File: config.mk
export PLATFORM = asap7
export DESIGN_NAME = rx_8b9b_link_flat
export DESIGN_NICKNAME = d
export VERILOG_FILES = /design/src/rtl/rx_8b9b_pkg.sv /design/src/rtl/rx_8b9b_link_if.sv /design/src/rtl/bit_sync_2ff.sv /design/src/rtl/rx_8b9b_link.sv /design/src/flat_wrapper.sv
export SDC_FILE = /design/constraint.sdc
export NUM_CORES = 1
export LEC_CHECK = 0
export BUFFER_PORTS_ARGS = -buffer_cell BUFx2_ASAP7_75t_R
export CAP_MARGIN = 15
export CELL_PAD_IN_SITES_DETAIL_PLACEMENT = 2
export CELL_PAD_IN_SITES_GLOBAL_PLACEMENT = 2
export CORE_ASPECT_RATIO = 0.6
export CORE_UTILIZATION = 44
export CORNER = BC
export CTS_CLUSTER_SIZE = 24
export DETAILED_ROUTE_END_ITERATION = 7
export PLACE_DENSITY_LB_ADDON = 0.1
export SLEW_MARGIN = 20
export SYNTH_ARGS = -nofsm -noshare
export SYNTH_HDL_FRONTEND = slang
export SYNTH_SLANG_ARGS = --single-unit
export TNS_END_PERCENT = 10
File: constraint.sdc
# times in ps, capacitances in fF
create_clock -name clk -period 530 [get_ports clk]
set_clock_uncertainty 20 [all_clocks]
set_input_delay 79.5 -clock clk [delete_from_list [all_inputs] [get_ports clk]]
set_output_delay 79.5 -clock clk [all_outputs]
set_load 3 [all_outputs]
File: src/rtl/rx_8b9b_pkg.sv
// rtl/rx_8b9b_pkg.sv - receiver state encoding and width helper for the 8b9b link
package rx_8b9b_pkg;

  typedef enum logic [1:0] {
    ST_IDLE  = 2'd0,
    ST_START = 2'd1,
    ST_DATA  = 2'd2,
    ST_GAP   = 2'd3
  } rx_state_e;

  // Minimum of 1 bit so a degenerate width never produces a zero-width vector.
  function automatic int clog2(input int value);
    int w;
    w = 1;
    while ((1 << w) < value) begin
      w = w + 1;
    end
    return w;
  endfunction

endpackage

File: src/rtl/rx_8b9b_link_if.sv
// rtl/rx_8b9b_link_if.sv - line input and word/frame strobes of the 8b9b receiver
interface rx_8b9b_link_if #(
  parameter int WORD_WIDTH  = 8,
  parameter int COUNT_WIDTH = 16
);
  logic                   enable;
  logic                   data_in;
  logic [WORD_WIDTH-1:0]  word_out;
  logic                   word_write;
  logic                   frame_complete;
  logic [COUNT_WIDTH-1:0] frame_words;
  logic                   start_error;

  modport master (
    input  enable,
    input  data_in,
    output word_out,
    output word_write,
    output frame_complete,
    output frame_words,
    output start_error
  );

  modport slave (
    output enable,
    output data_in,
    input  word_out,
    input  word_write,
    input  frame_complete,
    input  frame_words,
    input  start_error
  );
endinterface

File: src/rtl/bit_sync_2ff.sv
// rtl/bit_sync_2ff.sv - two-flop synchroniser for an asynchronous single-bit input
module bit_sync_2ff #(
  parameter logic RESET_VALUE = 1'b1
) (
  input  logic i_clk,
  input  logic i_rst_n,
  input  logic i_d,
  output logic o_q
);

  logic r_meta;
  logic r_sync;

  always_ff @(posedge i_clk or negedge i_rst_n) begin
    if (!i_rst_n) begin
      r_meta <= RESET_VALUE;
      r_sync <= RESET_VALUE;
    end else begin
      r_meta <= i_d;
      r_sync <= r_meta;
    end
  end

  assign o_q = r_sync;

endmodule

File: src/rtl/rx_8b9b_link.sv
// rtl/rx_8b9b_link.sv - oversampling 8b9b frame receiver; phase locked once per frame at the idle falling edge
module rx_8b9b_link
  import rx_8b9b_pkg::*;
#(
  parameter int WORD_WIDTH  = 8,
  parameter int OVERSAMPLE  = 4,
  parameter int COUNT_WIDTH = 16
) (
  input  logic           clk,
  input  logic           async_reset_n,
  rx_8b9b_link_if.master bus
);

  localparam int PH_W  = clog2(OVERSAMPLE);
  localparam int BIT_W = clog2(WORD_WIDTH);
  localparam logic [PH_W-1:0]  PH_FULL  = PH_W'(OVERSAMPLE - 1);
  localparam logic [PH_W-1:0]  PH_HALF  = PH_W'(OVERSAMPLE / 2 - 1);
  localparam logic [BIT_W-1:0] BIT_LAST = BIT_W'(WORD_WIDTH - 1);

  logic                   w_s;
  logic                   w_ph_zero;
  logic                   r_s_prev;
  rx_state_e              r_state,          w_state_nxt;
  logic [PH_W-1:0]        r_ph,             w_ph_nxt;
  logic [BIT_W-1:0]       r_bit_idx,        w_bit_nxt;
  logic [WORD_WIDTH-1:0]  r_shift,          w_shift_nxt;
  logic [COUNT_WIDTH-1:0] r_count,          w_count_nxt;
  logic                   r_word_pend,      w_word_pend_nxt;
  logic                   r_frame_pend,     w_frame_pend_nxt;
  logic [WORD_WIDTH-1:0]  r_word_out,       w_word_out_nxt;
  logic                   r_word_write,     w_word_write_nxt;
  logic                   r_frame_complete, w_frame_complete_nxt;
  logic [COUNT_WIDTH-1:0] r_frame_words,    w_frame_words_nxt;
  logic                   r_start_error,    w_start_error_nxt;

  bit_sync_2ff #(
    .RESET_VALUE (1'b1)
  ) u_sync (
    .i_clk   (clk),
    .i_rst_n (async_reset_n),
    .i_d     (bus.data_in),
    .o_q     (w_s)
  );

  assign w_ph_zero = (r_ph == '0);

  always_ff @(posedge clk or negedge async_reset_n) begin
    if (!async_reset_n) begin
      r_s_prev         <= 1'b1;
      r_state          <= ST_IDLE;
      r_ph             <= '0;
      r_bit_idx        <= '0;
      r_shift          <= '0;
      r_count          <= '0;
      r_word_pend      <= 1'b0;
      r_frame_pend     <= 1'b0;
      r_word_out       <= '0;
      r_word_write     <= 1'b0;
      r_frame_complete <= 1'b0;
      r_frame_words    <= '0;
      r_start_error    <= 1'b0;
    end else begin
      r_s_prev         <= w_s;
      r_state          <= w_state_nxt;
      r_ph             <= w_ph_nxt;
      r_bit_idx        <= w_bit_nxt;
      r_shift          <= w_shift_nxt;
      r_count          <= w_count_nxt;
      r_word_pend      <= w_word_pend_nxt;
      r_frame_pend     <= w_frame_pend_nxt;
      r_word_out       <= w_word_out_nxt;
      r_word_write     <= w_word_write_nxt;
      r_frame_complete <= w_frame_complete_nxt;
      r_frame_words    <= w_frame_words_nxt;
      r_start_error    <= w_start_error_nxt;
    end
  end

  // Word and frame-end events are detected at the mid-slot sample and published one
  // cycle later, which keeps frame_complete exactly one bit time behind word_write.
  always_comb begin
    w_state_nxt          = r_state;
    w_ph_nxt             = r_ph;
    w_bit_nxt            = r_bit_idx;
    w_shift_nxt          = r_shift;
    w_count_nxt          = r_count;
    w_word_pend_nxt      = 1'b0;
    w_frame_pend_nxt     = 1'b0;
    w_word_out_nxt       = r_word_out;
    w_word_write_nxt     = 1'b0;
    w_frame_complete_nxt = 1'b0;
    w_frame_words_nxt    = r_frame_words;
    w_start_error_nxt    = 1'b0;

    if (!bus.enable) begin
      w_state_nxt = ST_IDLE;
      w_count_nxt = '0;
    end else begin
      if (r_word_pend) begin
        w_word_out_nxt   = r_shift;
        w_word_write_nxt = 1'b1;
      end
      if (r_frame_pend) begin
        w_frame_complete_nxt = 1'b1;
        w_frame_words_nxt    = r_count;
        w_count_nxt          = '0;
      end

      unique case (r_state)
        ST_IDLE: begin
          if (r_s_prev && !w_s) begin
            w_ph_nxt    = PH_HALF;
            w_state_nxt = ST_START;
          end
        end

        ST_START: begin
          if (!w_ph_zero) begin
            w_ph_nxt = r_ph - PH_W'(1);
          end else if (!w_s) begin
            w_shift_nxt = '0;
            w_bit_nxt   = '0;
            w_ph_nxt    = PH_FULL;
            w_state_nxt = ST_DATA;
          end else begin
            w_start_error_nxt = 1'b1;
            w_frame_pend_nxt  = (r_count != '0);
            w_state_nxt       = ST_IDLE;
          end
        end

        ST_DATA: begin
          if (!w_ph_zero) begin
            w_ph_nxt = r_ph - PH_W'(1);
          end else begin
            w_shift_nxt = {w_s, r_shift[WORD_WIDTH-1:1]};
            w_ph_nxt    = PH_FULL;
            if (r_bit_idx == BIT_LAST) begin
              w_word_pend_nxt = 1'b1;
              w_count_nxt     = (r_count == '1) ? r_count : r_count + COUNT_WIDTH'(1);
              w_state_nxt     = ST_GAP;
            end else begin
              w_bit_nxt = r_bit_idx + BIT_W'(1);
            end
          end
        end

        ST_GAP: begin
          if (!w_ph_zero) begin
            w_ph_nxt = r_ph - PH_W'(1);
          end else if (!w_s) begin
            w_bit_nxt   = '0;
            w_ph_nxt    = PH_FULL;
            w_state_nxt = ST_DATA;
          end else begin
            w_frame_pend_nxt = 1'b1;
            w_state_nxt      = ST_IDLE;
          end
        end

        default: w_state_nxt = ST_IDLE;
      endcase
    end
  end

  assign bus.word_out       = r_word_out;
  assign bus.word_write     = r_word_write;
  assign bus.frame_complete = r_frame_complete;
  assign bus.frame_words    = r_frame_words;
  assign bus.start_error    = r_start_error;

endmodule
File: src/flat_wrapper.sv
// flat-port wrapper written by rule: the top's interface ports become plain ports
module rx_8b9b_link_flat import rx_8b9b_pkg::*;
#(
  parameter int WORD_WIDTH  = 8,
  parameter int OVERSAMPLE  = 4,
  parameter int COUNT_WIDTH = 16
)
  (clk, async_reset_n, bus_enable, bus_data_in, bus_word_out, bus_word_write, bus_frame_complete, bus_frame_words, bus_start_error);
  rx_8b9b_link_if #(.WORD_WIDTH(WORD_WIDTH), .COUNT_WIDTH(COUNT_WIDTH)) bus_i ();
  input  logic clk;
  input  logic async_reset_n;
  input wire logic [$bits(bus_i.enable)-1:0] bus_enable;
  input wire logic [$bits(bus_i.data_in)-1:0] bus_data_in;
  output wire logic [$bits(bus_i.word_out)-1:0] bus_word_out;
  output wire logic [$bits(bus_i.word_write)-1:0] bus_word_write;
  output wire logic [$bits(bus_i.frame_complete)-1:0] bus_frame_complete;
  output wire logic [$bits(bus_i.frame_words)-1:0] bus_frame_words;
  output wire logic [$bits(bus_i.start_error)-1:0] bus_start_error;
  assign bus_i.enable = bus_enable;
  assign bus_i.data_in = bus_data_in;
  assign bus_word_out = bus_i.word_out;
  assign bus_word_write = bus_i.word_write;
  assign bus_frame_complete = bus_i.frame_complete;
  assign bus_frame_words = bus_i.frame_words;
  assign bus_start_error = bus_i.start_error;
  rx_8b9b_link #(.WORD_WIDTH(WORD_WIDTH), .OVERSAMPLE(OVERSAMPLE), .COUNT_WIDTH(COUNT_WIDTH)) u_core (.clk(clk), .async_reset_n(async_reset_n), .bus(bus_i));
endmodule
== Word-level counts from Yosys, hierarchy flattened ==
Index checks and enable logic that the tools add are counted.
Word-level totals
  register bits after elaboration: 63
  latch bits: 0
  RAM bits: 0
  bits in read-only memories: 0
  input port bits: 4
  output and inout bits: 27
  logic and storage cells: 92
  memories: 0
Operators by class
  add/sub/neg operators: 3
  multiply operators: 0
  div/mod/pow operators: 0
  order comparisons: 0
  equality and inequality tests: 18
  shifts and indexed selects: 0
  muxes and demuxes: 42
  bitwise logic cells: 0
  reduce and logical (&&, ||, !) cells: 14
Operators with widths (count)
  $mux W16: 6
  $mux W8: 3
  $mux W2: 9
  $add A16 B1 Y16 const B: 1
  $eq A16 B16 Y1 const B: 1
  $pmux W8 S2: 1
  $reduce_bool A16 Y1: 1
  $mux W1: 15
  $mux W3: 4
  $ne A3 B2 Y1 const B: 4
  $pmux W2 S3: 2
  $ne A2 B1 Y1 const B: 4
  $ne A2 B2 Y1 const B: 3
  $pmux W3 S2: 1
  $reduce_and A6 Y1: 1
  $ne A5 B5 Y1 const B: 1
  $reduce_and A5 Y1: 1
  $eq A2 B2 Y1 const B: 2
  $logic_not A2 Y1: 2
  $reduce_and A2 Y1: 2
  $reduce_and A4 Y1: 1
  $reduce_bool A2 Y1: 2
  $add A3 B1 Y3 const B: 1
  $eq A3 B3 Y1 const B: 1
  other kinds (8): 8

== Longest topological paths before layout ==
Gate-level depths: netlist of the first run.
  word-level depth: 6
  gate-level depth with buffers: 7
  gate-level depth less buffers: 5

== Cells and area by module ==
Synthesis of the first run repeated with hierarchy kept, for this count alone.
Second synthesis, totals
  cell total of the unflattened synthesis: 297
  area, all modules: 44.950 um^2
Modules (own cells, without submodules)
  rx_8b9b_link: times used 1, cells each 292, area an instance 44.002 um^2, seq. area each 23.124 um^2
  bit_sync_2ff: times used 1, cells each 5, area an instance 0.948 um^2, seq. area each 0.758 um^2

== Least setup slack after synthesis of the first run ==
No wires, ideal clock.
  path kind: reg-to-reg
  start: register u_core.r_count[2]
  end: register u_core.r_count[11]
  library setup time: 14.7 ps
  arrival time: 209.6 ps
  data required time: 495.3 ps
  path slack: 285.7 ps
  stages on the path, launching flop included: 7
  buffers on the path: 1
  period minus slack after synthesis: 244.3 ps
  cell sequence: DFFASRHQNx1 -> OR5x1 -> OR2x2 -> BUFx6f -> OR4x2 -> INVx1 -> OA31x2
On the way
  cells in the longest elaborated chain, start to end: 6
  elaborated cells on any way between the ends: 8
  those cells by class: add/sub (1); eq/ne (2); mux (5)
RTL lines
  start, declared: RTL line rx_8b9b_link.sv:27  | logic [COUNT_WIDTH-1:0] r_count, w_count_nxt;
  start signal, assigned: RTL line rx_8b9b_link.sv:68  | r_count <= w_count_nxt;
  $add A16 B1 Y16: RTL line rx_8b9b_link.sv:140  | w_count_nxt = (r_count == '1) ? r_count : r_count + COUNT_WIDTH'(1);
  $mux W16: RTL line rx_8b9b_link.sv:140
  $mux W16: RTL line rx_8b9b_link.sv:138  | if (r_bit_idx == BIT_LAST) begin
  $mux W16: RTL line rx_8b9b_link.sv:133  | if (!w_ph_zero) begin
  $mux W16: RTL line rx_8b9b_link.sv:109  | unique case (r_state)
  $mux W16: RTL line rx_8b9b_link.sv:95  | if (!bus.enable) begin
Several ways; a longest one is shown, not always the timed one. The select of a mux whose other input is x is not followed.
A chain may end at the register's enable or synchronous reset.

== Worst setup path after layout of the first run ==
  start: register u_core.r_bit_idx[0]
  end: register u_core.r_count[11]
On the way
  cells in the longest elaborated chain, start to end: 5
  elaborated cells on any way between the ends: 6
  those cells by class: eq/ne (2); mux (4)
RTL lines
  start, declared: RTL line rx_8b9b_link.sv:25  | logic [BIT_W-1:0] r_bit_idx, w_bit_nxt;
  start signal, assigned: RTL line rx_8b9b_link.sv:66  | r_bit_idx <= w_bit_nxt;
  $eq A3 B3 Y1 *: RTL line rx_8b9b_link.sv:138
  $mux W16: RTL line rx_8b9b_link.sv:138
  $mux W16: RTL line rx_8b9b_link.sv:133
  $mux W16: RTL line rx_8b9b_link.sv:109
  $mux W16: RTL line rx_8b9b_link.sv:95
Every way passes the cells marked *; elsewhere a longest branch is shown, timed or not.

==> flow_summary.json, run 1 <==
{
  "die_area_um2": 153.2,
  "cts_root_buf": "BUFx4",
  "global_route_wire_length_before_repair_um": 1564,
  "via_count": 3258,
  "reg2reg_capture_point": "u_core.r_count[11]$_DFFE_PN0P_",
  "post_syn_area_per_cell_um2": 0.1470,
  "layout_setup_ws_ps": 230.8,
  "cts_hold_buffers": 0,
  "min-delay-start": "bus_data_in",
  "status": "complete, no violations",
  "post-route-period-util_pct": 56.45,
  "setup_viol_count_final": 0,
  "seqCellArea_um2": 23.88,
  "proportion_of_synthesized_chip_area_in_sequential_cells_pct": 50.92,
  "cts_tree": "built",
  "cts_buffers": 9,
  "clk-insertion-delay-late_ps": 47,
  "post_cts_resize_count": 0,
  "hold_viol_final": 0,
  "clk_pin_slew_ps": 17,
  "fillCellCount": 726,
  "ys_seq_elements": 63,
  "tritoncts_num_sinks": 63,
  "leakage_nw": 24.30,
  "p_per_area_mw_per_mm2": 7782,
  "gr-total-overflow": 0,
  "floorplan.initialDensity_pct": 45.09,
  "yosys_synthesis_warning_count": 1,
  "relSlewSlack_pct": 28.70,
  "num-nets-final": 407,
  "whs_path_depth": 1,
  "die_w_um": 15.33,
  "stdcell_count": 466,
  "drc": 0,
  "route.detailed.vias_per_inst": 6.991,
  "coreArea_um2": 104.0,
  "dp_worst_setup_slack_ps": 230.5,
  "routed_wirelength_um": 956,
  "final.setup.tns_ps": 0,
  "r2r_start": "u_core.r_bit_idx[0]$_DFFE_PN0P_",
  "yosysUniqueCellTypes": 31,
  "post-place-cells": 450,
  "worst_hold_path.endpoint": "u_core.u_sync.r_meta$_DFF_PN1_",
  "worst_hold_path_type": "input pin to flop",
  "h-tree-depth": 3,
  "synth.cell_area_um2": 46.90,
  "yosys_most_used_dff": "DFFASRHQNx1",
  "rsz0062_at_grt": "false",
  "minimum_period_implied_by_the_final_worst_setup_slack_ps": 299.2,
  "timing_worst_setup_path_type": "flop to flop",
  "syn2layout_area_growth_pct": 14.42,
  "portBuffers": 30,
  "crit_required_ps": 542,
  "first_global_vias": 3004,
  "grt_start_max_net_pins": 64,
  "worst_ir_drop_vdd_mv": 1.599,
  "dp_hpwl_um": 682.6,
  "cap_viol_max_count": 0,
  "rows": 29,
  "place_congestion": 0.5498,
  "final_antenna_net_count": 0,
  "clockBufferDepth": 2,
  "multi_input_area_um2": 19.32,
  "number_of_cells_on_the_worst_reg_to_reg_path": 5,
  "antennaDiodeCount": 0,
  "setup.worst_path.end_class": "flop",
  "max_clock_freq_mhz": 3343,
  "cp_data_arrival_time_ps": 312,
  "crit_fanout": 15,
  "synth_cells": 319,
  "num_io_pins": 31,
  "first_pass_iters": 3,
  "timing_max_transition_violations_final": 0,
  "setup.reg_to_reg.worst_slack_ps": 231,
  "first_iter_violations": 66,
  "drive_gt1_share_pct": 24.51,
  "routedWlPerCell_um": 2.052,
  "actual_transition_at_the_worst_max_transition_pin_ps": 228.2,
  "start_kind": "flop",
  "grt_use_total_pct": 8.185,
  "synth-async-reset-ratio_pct": 100.0,
  "mostFrequentLayoutCells": "DFFASRHQNx1, TIEHIx1, INVx1",
  "die_h_um": 9.997,
  "post-cts-setup-buffer-count": 0
}
[where the power goes]
group | total, mW | switching, mW | internal (mW) | leakage (nW)
sequential | 0.188 | 0.0276 | 0.161 | 6.74
combinational | 0.0890 | 0.0520 | 0.0369 | 16.2
clock | 0.141 | 0.0728 | 0.0678 | 1.41
[per-layer routing]
| metal | GRT usage [%] | wire length, um | vias up | share of wire [%] |
|---|---|---|---|---|
| M1 | - | - | 1191 | - |
| M6 | 0 | 0 | 0 | 0 |
| M2 | 21.16 | 443 | 1893 | 46 |
| M7 | 0 | 0 | - | 0 |
| M5 | 2.192 | 24 | 0 | 2.5 |
| M4 | 3.069 | 74 | 28 | 7.7 |
| M3 | 13.99 | 414 | 146 | 43 |
[state kept, by name, summed over array words and instances (netlist names), 2 cells and up]
| name | flops |
|---|---|
| u_core.bus.frame_words | 16 |
| u_core.bus.word_out | 8 |
| u_core.r_bit_idx | 3 |
| u_core.r_count | 16 |
| u_core.r_ph | 2 |
| u_core.r_shift | 8 |
| u_core.r_state | 2 |
[cells in the mapped netlist, types with 4 or more instances]
master | count | area, um2
AO21x1 | 8 | 0.6998
OR3x1 | 25 | 2.187
AND3x1 | 8 | 0.6998
OR5x1 | 5 | 0.5832
AND2x2 | 7 | 0.6124
OA21x2 | 32 | 3.266
AND4x1 | 7 | 0.7144
OR2x2 | 4 | 0.3499
BUFx2 | 14 | 1.021
OAI21x1 | 19 | 2.216
OA211x2 | 7 | 0.8165
OR4x1 | 10 | 1.021
NOR3x1 | 4 | 0.6415
INVx1 | 47 | 2.056
NAND2x1 | 31 | 2.712
NOR2x1 | 6 | 0.5249
DFFASRHQNx1 | 63 | 23.88
[layout make-up]
cell class	instances	share of cell area, %
clock inverters	5	0.8422
inverters	47	3.830
repair buffers	30	4.075
flip-flops and latches	63	44.50
tie cells	63	5.134
clock buffers	11	2.472
multi-input cells	189	36.00
well taps	58	3.151
[kinds of logic (layout without fill, tap and decap cells)]
kind of cell | count (synthesis) | after routing | share of synthesized area (%)
buf+inv | 66 | 93 | 7.802
xor+xnor | 1 | 1 | 0.3419
other cells | 1 | 63 | 0.09325
compound gates | 77 | 77 | 18.43
simple gates | 111 | 111 | 22.41
flops | 63 | 63 | 50.92
[worst max-delay path, cell delays in order (launching register included)]
cell and delay [ps]:
DFFASRHQNx1 65, OR3x1 38, OR4x1 62, OR4x2 54, INVx1 16, OA31x2 24
[worst max-delay path by stage]
| stage | startpoint | end | slack, ps | depth (start not counted) |
|---|---|---|---|---|
| 5_1_grt | u_core.r_bit_idx[0]$_DFFE_PN0P_ | u_core.r_count[11]$_DFFE_PN0P_ | 222 | 5 |
| 2_1_floorplan | u_core.r_count[2]$_DFFE_PN0P_ | u_core.r_count[11]$_DFFE_PN0P_ | 286 | 6 |
| 3_5_place_dp | bus_enable | u_core.bus.word_out[3]$_DFFE_PN0P_ | 231 | 5 |
| 6_report | u_core.r_bit_idx[0]$_DFFE_PN0P_ | u_core.r_count[11]$_DFFE_PN0P_ | 231 | 5 |
| 3_3_place_gp | bus_enable | u_core.bus.word_out[6]$_DFFE_PN0P_ | 237 | 5 |
| 4_1_cts | u_core.r_bit_idx[0]$_DFFE_PN0P_ | u_core.r_count[11]$_DFFE_PN0P_ | 233 | 5 |
[metrics by stage]
| step | util (%) | power (mW) | instance area (um2) | hold WS (ps) |
|---|---|---|---|---|
| detailed placement | 49.89 | 0.2811 | 51.89 | 11.70 |
| global placement | 49.89 | 0.2793 | 51.89 | 10.91 |
| floorplan | - | 0.2606 | 49.62 | 10.83 |
| finish | 51.60 | 0.4177 | 53.67 | 9.933 |
| CTS | 51.60 | 0.4205 | 53.67 | 8.735 |
| global route | 51.60 | 0.4332 | 53.67 | 6.696 |
(Power assumes the default switching activity.)
==> run 2, diff against run 1 <==
- ABC_AREA: default -> 1
- CORE_UTILIZATION: 44 -> 40
- clock period: 530 -> 280 ps (I/O delays scaled with it)
==> flow_summary.json, run 2 <==
{
  "h-tree-depth": 3,
  "route.detailed.vias_per_inst": 6.525,
  "die_h_um": 10.62,
  "post-place-cells": 516,
  "design_power_total_uw": 716.3,
  "timing.critical_path.cells": "NOR2x1 > NAND2x1 > NOR2x1 > NAND3x1 > NOR2x1 > NAND2x1 > AOI21x1 > OAI21x1",
  "yosys_synthesis_warning_count": 1,
  "actual_transition_at_the_worst_max_transition_pin_ps": 105.3,
  "proportion_of_synthesized_chip_area_in_sequential_cells_pct": 48.22,
  "post-cts-setup-buffer-count": 0,
  "critical-path-max-stage-delay_ps": 49,
  "clk-insertion-delay-late_ps": 47,
  "route.m3.wl_um": 481,
  "yosys_most_used_dff": "DFFASRHQNx1",
  "dp_hpwl_um": 834.7,
  "max_clock_freq_mhz": 4175,
  "relSlewSlack_pct": 67.09,
  "clk_pin_slew_ps": 16,
  "post_syn_area_per_cell_um2": 0.1364,
  "cap_viol_max_count": 0,
  "post_cts_resize_count": 0,
  "clkPwrFrac_pct": 36.9,
  "hold_viol_final": 0,
  "gr-total-overflow": 0,
  "routed_wirelength_um": 1094,
  "syn2layout_area_growth_pct": 17.40,
  "synthDominantAreaCellType": "DFFASRHQNx1",
  "fillCellCount": 822,
  "critical_path_depth": 8,
  "routedWlPerCell_um": 2.045,
  "layout.cells.most_common": "INVx1",
  "place_congestion": 0.5521,
  "worst_hold_path_type": "input pin to async pin",
  "global_route_wire_length_before_repair_um": 1770,
  "timing_worst_setup_path_type": "flop to flop",
  "wl_m2_um": 525,
  "bufs_and_invs_on_worst_path": 0,
  "synth-async-reset-ratio_pct": 100.0,
  "synth.top_cell.area_share_pct": 48.22,
  "tritoncts_num_sinks": 63,
  "p_int_uw": 465.9,
  "post-route-period-util_pct": 85.54,
  "crit_path_top_delay_cell": "DFFASRHQNx1",
  "clockBufferDepth": 2,
  "crit_required_ps": 293,
  "yosys.cell_count.top_type": "INVx1",
  "p_sw_uw": 250.4,
  "leakage_nw": 26.51,
  "via_count": 3491,
  "rsz0062_at_grt": "false",
  "netSwitchingFraction_pct": 34.95,
  "die_area_um2": 173.8,
  "synth.cell_area_um2": 49.53,
  "rows": 31,
  "antennaDiodeCount": 0,
  "final_antenna_net_count": 0,
  "first_iter_violations": 89,
  "seqPwrFrac_pct": 39.0,
  "synth_cells": 363,
  "p_per_area_mw_per_mm2": 12320,
  "first_global_vias": 3387,
  "minimum_period_implied_by_the_final_worst_setup_slack_ps": 239.5,
  "critical_path.top_delay_family": "simple AND/OR/NAND/NOR gates",
  "yosysUniqueCellTypes": 30,
  "floorplan.initialDensity_pct": 41.35,
  "cts_tree": "built",
  "grt_start_max_net_pins": 36,
  "ys_seq_elements": 63,
  "synth_top_cells_by_count": "INVx1, DFFASRHQNx1, NOR2x1",
  "final.setup.tns_ps": 0,
  "num-nets-final": 473,
  "grt_use_total_pct": 8.231,
  "worst_ir_drop_vdd_mv": 2.954,
  "num_io_pins": 31,
  "final_core_utilization_pct": 48.55,
  "number_of_cells_on_the_worst_reg_to_reg_path": 8,
  "stdcell_count": 535,
  "mostFrequentLayoutCells": "INVx1, DFFASRHQNx1, TIEHIx1",
  "coreArea_um2": 119.8,
  "timing_max_transition_violations_final": 0,
  "setup_viol_count_final": 0,
  "combinationalPowerShare_pct": 24.0,
  "cp_data_arrival_time_ps": 253,
  "placement.cell_area_um2": 56.12,
  "ys_top_cells_by_area": "DFFASRHQNx1, NOR2x1, AO21x1, INVx1, OAI21x1",
  "cts_buffers": 9,
  "drc": 0,
  "path_common_cell": "NOR2x1",
  "start_kind": "flop",
  "crit_fanout": 8,
  "portBuffers": 30,
  "dr_wl_m4_um": 62,
  "status": "complete, no violations",
  "drive_gt1_share_pct": 18.82,
  "die_w_um": 16.37,
  "first_pass_iters": 2,
  "cts_root_buf": "BUFx4",
  "final_std_cell_area_no_fill_um2": 58.15,
  "setup.worst_path.end_class": "flop"
}
-- run 2: cell count changes in the layout (fill, tap and decap cells not counted), sizes merged, moves of 10 or more --
cell and delta:
OR3 -25, BUF +15, OA21 -25, NOR2 +44, AO21 +40, NAND2 -10
INV +25
-- run 2: logic make-up after synthesis --
group | after synthesis | share of synthesized area, %
compound gates | 93 | 19.37
other cells | 1 | 0.08831
simple gates | 119 | 22.87
flops | 63 | 48.22
xor+xnor | 2 | 0.6476
buf+inv | 85 | 8.802
-- run 2: layout make-up --
type / instances / area (um2) / area share (%)
clock buffer: 13 / 1.575 / 2.708
clock inverter: 2 / 0.1604 / 0.2758
inverter: 75 / 3.339 / 5.742
multi-input combinational: 214 / 21.24 / 36.53
sequential: 63 / 23.88 / 41.07
tap: 62 / 1.808 / 3.109
tie: 63 / 2.756 / 4.739
timing repair buffer: 43 / 3.383 / 5.817
-- run 2: final timing paths --
check                                                from                                  to  slack, ps
max                         u_core.r_count[1]$_DFFE_PN0P_      u_core.r_count[15]$_DFFE_PN0P_         40
min                                         async_reset_n       u_core.r_count[5]$_DFFE_PN0P_          2
max reg2reg                 u_core.r_count[1]$_DFFE_PN0P_      u_core.r_count[15]$_DFFE_PN0P_         40
min reg2reg                u_core.u_sync.r_meta$_DFF_PN1_         u_core.u_sync.o_q$_DFF_PN1_         12
max in group asynchronous                   async_reset_n  u_core.bus.word_out[7]$_DFFE_PN0P_        168
min in group clk                               bus_enable    u_core.bus.start_error$_DFF_PN0_          4
-- run 2: routing by layer --
metal  GRT usage, %  share of wire (%)
M6                0                  0
M2            21.19                 48
M3            14.62                 44
M5            2.065                2.2
M7                0                  0
M4            2.552                5.7
-- run 2: power by group through the flow --
| stage | Sequential (mW) | Clock, mW | Combinational [mW] |
|---|---|---|---|
| 4_1_cts | 0.280 | 0.270 | 0.173 |
| 5_1_grt | 0.282 | 0.280 | 0.181 |
| 3_5_place_dp | 0.286 | 0 | 0.171 |
| 6_report | 0.280 | 0.264 | 0.172 |
| 3_3_place_gp | 0.285 | 0 | 0.168 |
| 2_1_floorplan | 0.286 | 0 | 0.131 |
-- run 2: repair_timing --
item	CTS	global route
endpoints found under the setup margin	0	0
hold endpoints to repair	26	0
hold buffers	4	0
-- run 2: through the flow --
step	hold WS (ps)	setup WS [ps]
5_1_grt	1.001	31.45
6_report	1.536	40.48
4_1_cts	1.833	41.13
2_1_floorplan	-3.792	39.07
3_5_place_dp	11.88	43.40
3_3_place_gp	11.10	46.53
==> run 3, diff against run 2 <==
- CORE_UTILIZATION: 40 -> 41
- SYNTH_HIERARCHICAL: default -> 1
- SYNTH_MINIMUM_KEEP_SIZE: default -> 0
==> flow_summary.json, run 3 <==
{
  "portBuffers": 30,
  "placement.cell_area_um2": 55.67,
  "cts_buffers": 9,
  "first_iter_violations": 81,
  "h-tree-depth": 3,
  "cts_tree": "built",
  "crit_required_ps": 299,
  "critical-path-max-stage-delay_ps": 63,
  "synth_cells": 355,
  "yosys.cell_count.top_type": "INVx1",
  "global_route_wire_length_before_repair_um": 1675,
  "grt_start_max_net_pins": 24,
  "routedWlPerCell_um": 1.926,
  "ys_seq_elements": 63,
  "fin_hold_ws_ps": 6.218,
  "synth_compound_gate_area_share_pct": 19.47,
  "yosysUniqueCellTypes": 31,
  "grt_use_total_pct": 7.819,
  "die_area_um2": 169.7,
  "drc": 0,
  "final.setup.tns_ps": 0,
  "num-nets-final": 467,
  "critical_path.top_delay_family": "simple AND/OR/NAND/NOR gates",
  "dp_hpwl_um": 767.4,
  "die_h_um": 10.50,
  "cp_data_arrival_time_ps": 265,
  "clk-insertion-delay-late_ps": 47,
  "layout.cells.most_common": "INVx1",
  "rows": 31,
  "cts_root_buf": "BUFx4",
  "crit_path_top_delay_cell": "DFFASRHQNx1",
  "rsz0062_at_grt": "false",
  "final_antenna_net_count": 0,
  "post_syn_area_per_cell_um2": 0.1390,
  "gr-total-overflow": 0,
  "mostFrequentLayoutCells": "INVx1, DFFASRHQNx1, TIEHIx1",
  "top_layer_used": "M5",
  "post-route-period-util_pct": 87.95,
  "clockBufferDepth": 2,
  "relSlewSlack_pct": 74.17,
  "post_cts_resize_count": 0,
  "antennaDiodeCount": 0,
  "setup.worst_path.end_class": "flop",
  "coreArea_um2": 118.0,
  "route.detailed.vias_per_inst": 6.162,
  "p_per_area_mw_per_mm2": 16190,
  "floorplan.initialDensity_pct": 41.84,
  "ys_top_cells_by_area": "DFFASRHQNx1, NOR2x1, AO21x1, NAND2x1, INVx1",
  "final_std_cell_area_no_fill_um2": 57.96,
  "hold_viol_final": 0,
  "bufs_and_invs_on_worst_path": 2,
  "first_pass_iters": 3,
  "adder_cell_share_of_the_synthesized_area_pct": 0,
  "proportion_of_synthesized_chip_area_in_sequential_cells_pct": 48.39,
  "route.m3.wl_um": 491,
  "leakage_nw": 26.64,
  "synth.cell_area_um2": 49.35,
  "design_power_total_uw": 938.1,
  "path_common_cell": "NOR2x2",
  "start_kind": "flop",
  "synth-async-reset-ratio_pct": 100.0,
  "routed_wirelength_um": 1021,
  "worst_hold_path_type": "input pin to async pin",
  "wl_m2_um": 451,
  "syn2layout_area_growth_pct": 17.43,
  "synthDominantAreaCellType": "DFFASRHQNx1",
  "dr_wl_m4_um": 55,
  "via_count": 3266,
  "synth_simple_gate_area_share_pct": 22.75,
  "synth_comb_area_leader": "simple AND/OR/NAND/NOR gates",
  "timing_worst_setup_path_type": "flop to flop",
  "actual_transition_at_the_worst_max_transition_pin_ps": 82.66,
  "drive_gt1_share_pct": 20.73,
  "status": "complete, no violations",
  "yosys_synthesis_warning_count": 34,
  "synth-xor-area-share_pct": 0.3250,
  "synth.top_cell.area_share_pct": 48.39,
  "yosys_most_used_dff": "DFFASRHQNx1",
  "die_w_um": 16.16,
  "timing.critical_path.cells": "INVx4 > NOR2x2 > INVx3 > NOR2x2 > NAND2x2 > NOR2x2 > NAND3x2 > OAI21x1",
  "first_global_vias": 3321,
  "clk_pin_slew_ps": 17,
  "max_clock_freq_mhz": 4061,
  "timing_max_transition_violations_final": 0,
  "place_congestion": 0.5238,
  "minimum_period_implied_by_the_final_worst_setup_slack_ps": 246.3,
  "crit_fanout": 14,
  "setup_viol_count_final": 0,
  "num_io_pins": 31,
  "synth_top_cells_by_count": "INVx1, DFFASRHQNx1, NOR2x1",
  "cap_viol_max_count": 0,
  "worst_ir_drop_vdd_mv": 3.315,
  "tritoncts_num_sinks": 63
}
## run 3: cell count changes after synthesis, sizes merged, moves of 6 or more
cell   change
NAND2     +17
AO22       +8
AND3       -7
OA21       +6
## run 3: kinds of logic after synthesis
kind of cell           after synthesis
other                                2
buffers and inverters               81
AO/OA/AOI/OAI                       93
flip-flops                          63
AND/OR/NAND/NOR                    115
XOR/XNOR                             1
## run 3: final cells by class
type,instances,area (um2)
multi-input cells,209,21.00
clock inverters,4,0.3208
repair buffers,46,3.485
flip-flops and latches,63,23.88
tie cells,63,2.756
fillers,785,60.01
well taps,62,1.808
clock buffers,12,1.458
inverters,71,3.251
## run 3: worst min-delay path, delay by kind of cell
family | cells | cell delay, ps
buf+inv | 3 | 52
## run 3: per-layer routing
layer,GRT usage [%],up-vias
M7,0,-
M6,0,0
M5,1.869,0
M4,2.469,29
M3,15.60,101
M2,18.24,1868
M1,-,1268
## run 3: timing repair
item | in CTS | in global routing
endpoints found under the hold margin | 24 | 0
hold buffers | 7 | 0
setup buffers | 0 | 0
## run 3: report_power, final
part	switching (mW)	internal, mW	total (mW)
sequential	0.0477	0.322	0.369
combinational	0.175	0.125	0.300
clock	0.132	0.137	0.269
total	0.355	0.583	0.938
## run 3: path summary, 6_finish.rpt
kind                                                      from                               to  cells after the start  slack [ps]
worst min-delay path                             async_reset_n  u_core/bus.word_write$_DFF_PN0_                      3           6
min in group clk                                   bus_data_in   u_core/u_sync/r_meta$_DFF_PN1_                      4           9
max in group asynchronous                        async_reset_n    u_core/r_count[7]$_DFFE_PN0P_                      4         173
worst min register to register  u_core/u_sync/r_meta$_DFF_PN1_      u_core/u_sync/o_q$_DFF_PN1_                      1          15
worst max register to register   u_core/r_state[0]$_DFFE_PN0P_    u_core/r_count[4]$_DFFE_PN0P_                      8          34
worst max-delay path             u_core/r_state[0]$_DFFE_PN0P_    u_core/r_count[4]$_DFFE_PN0P_                      8          34
## run 3: per-stage QoR
step / cells / setup slack [ps] / utilization [%]
final: 530 / 33.75 / 49.13
after CTS: 530 / 36.03 / 49.13
after floorplan: 416 / 61.33 / -
after global routing: 530 / 23.97 / 49.13
after global placement: 507 / 43.66 / 47.19
after detailed placement: 507 / 39.31 / 47.19
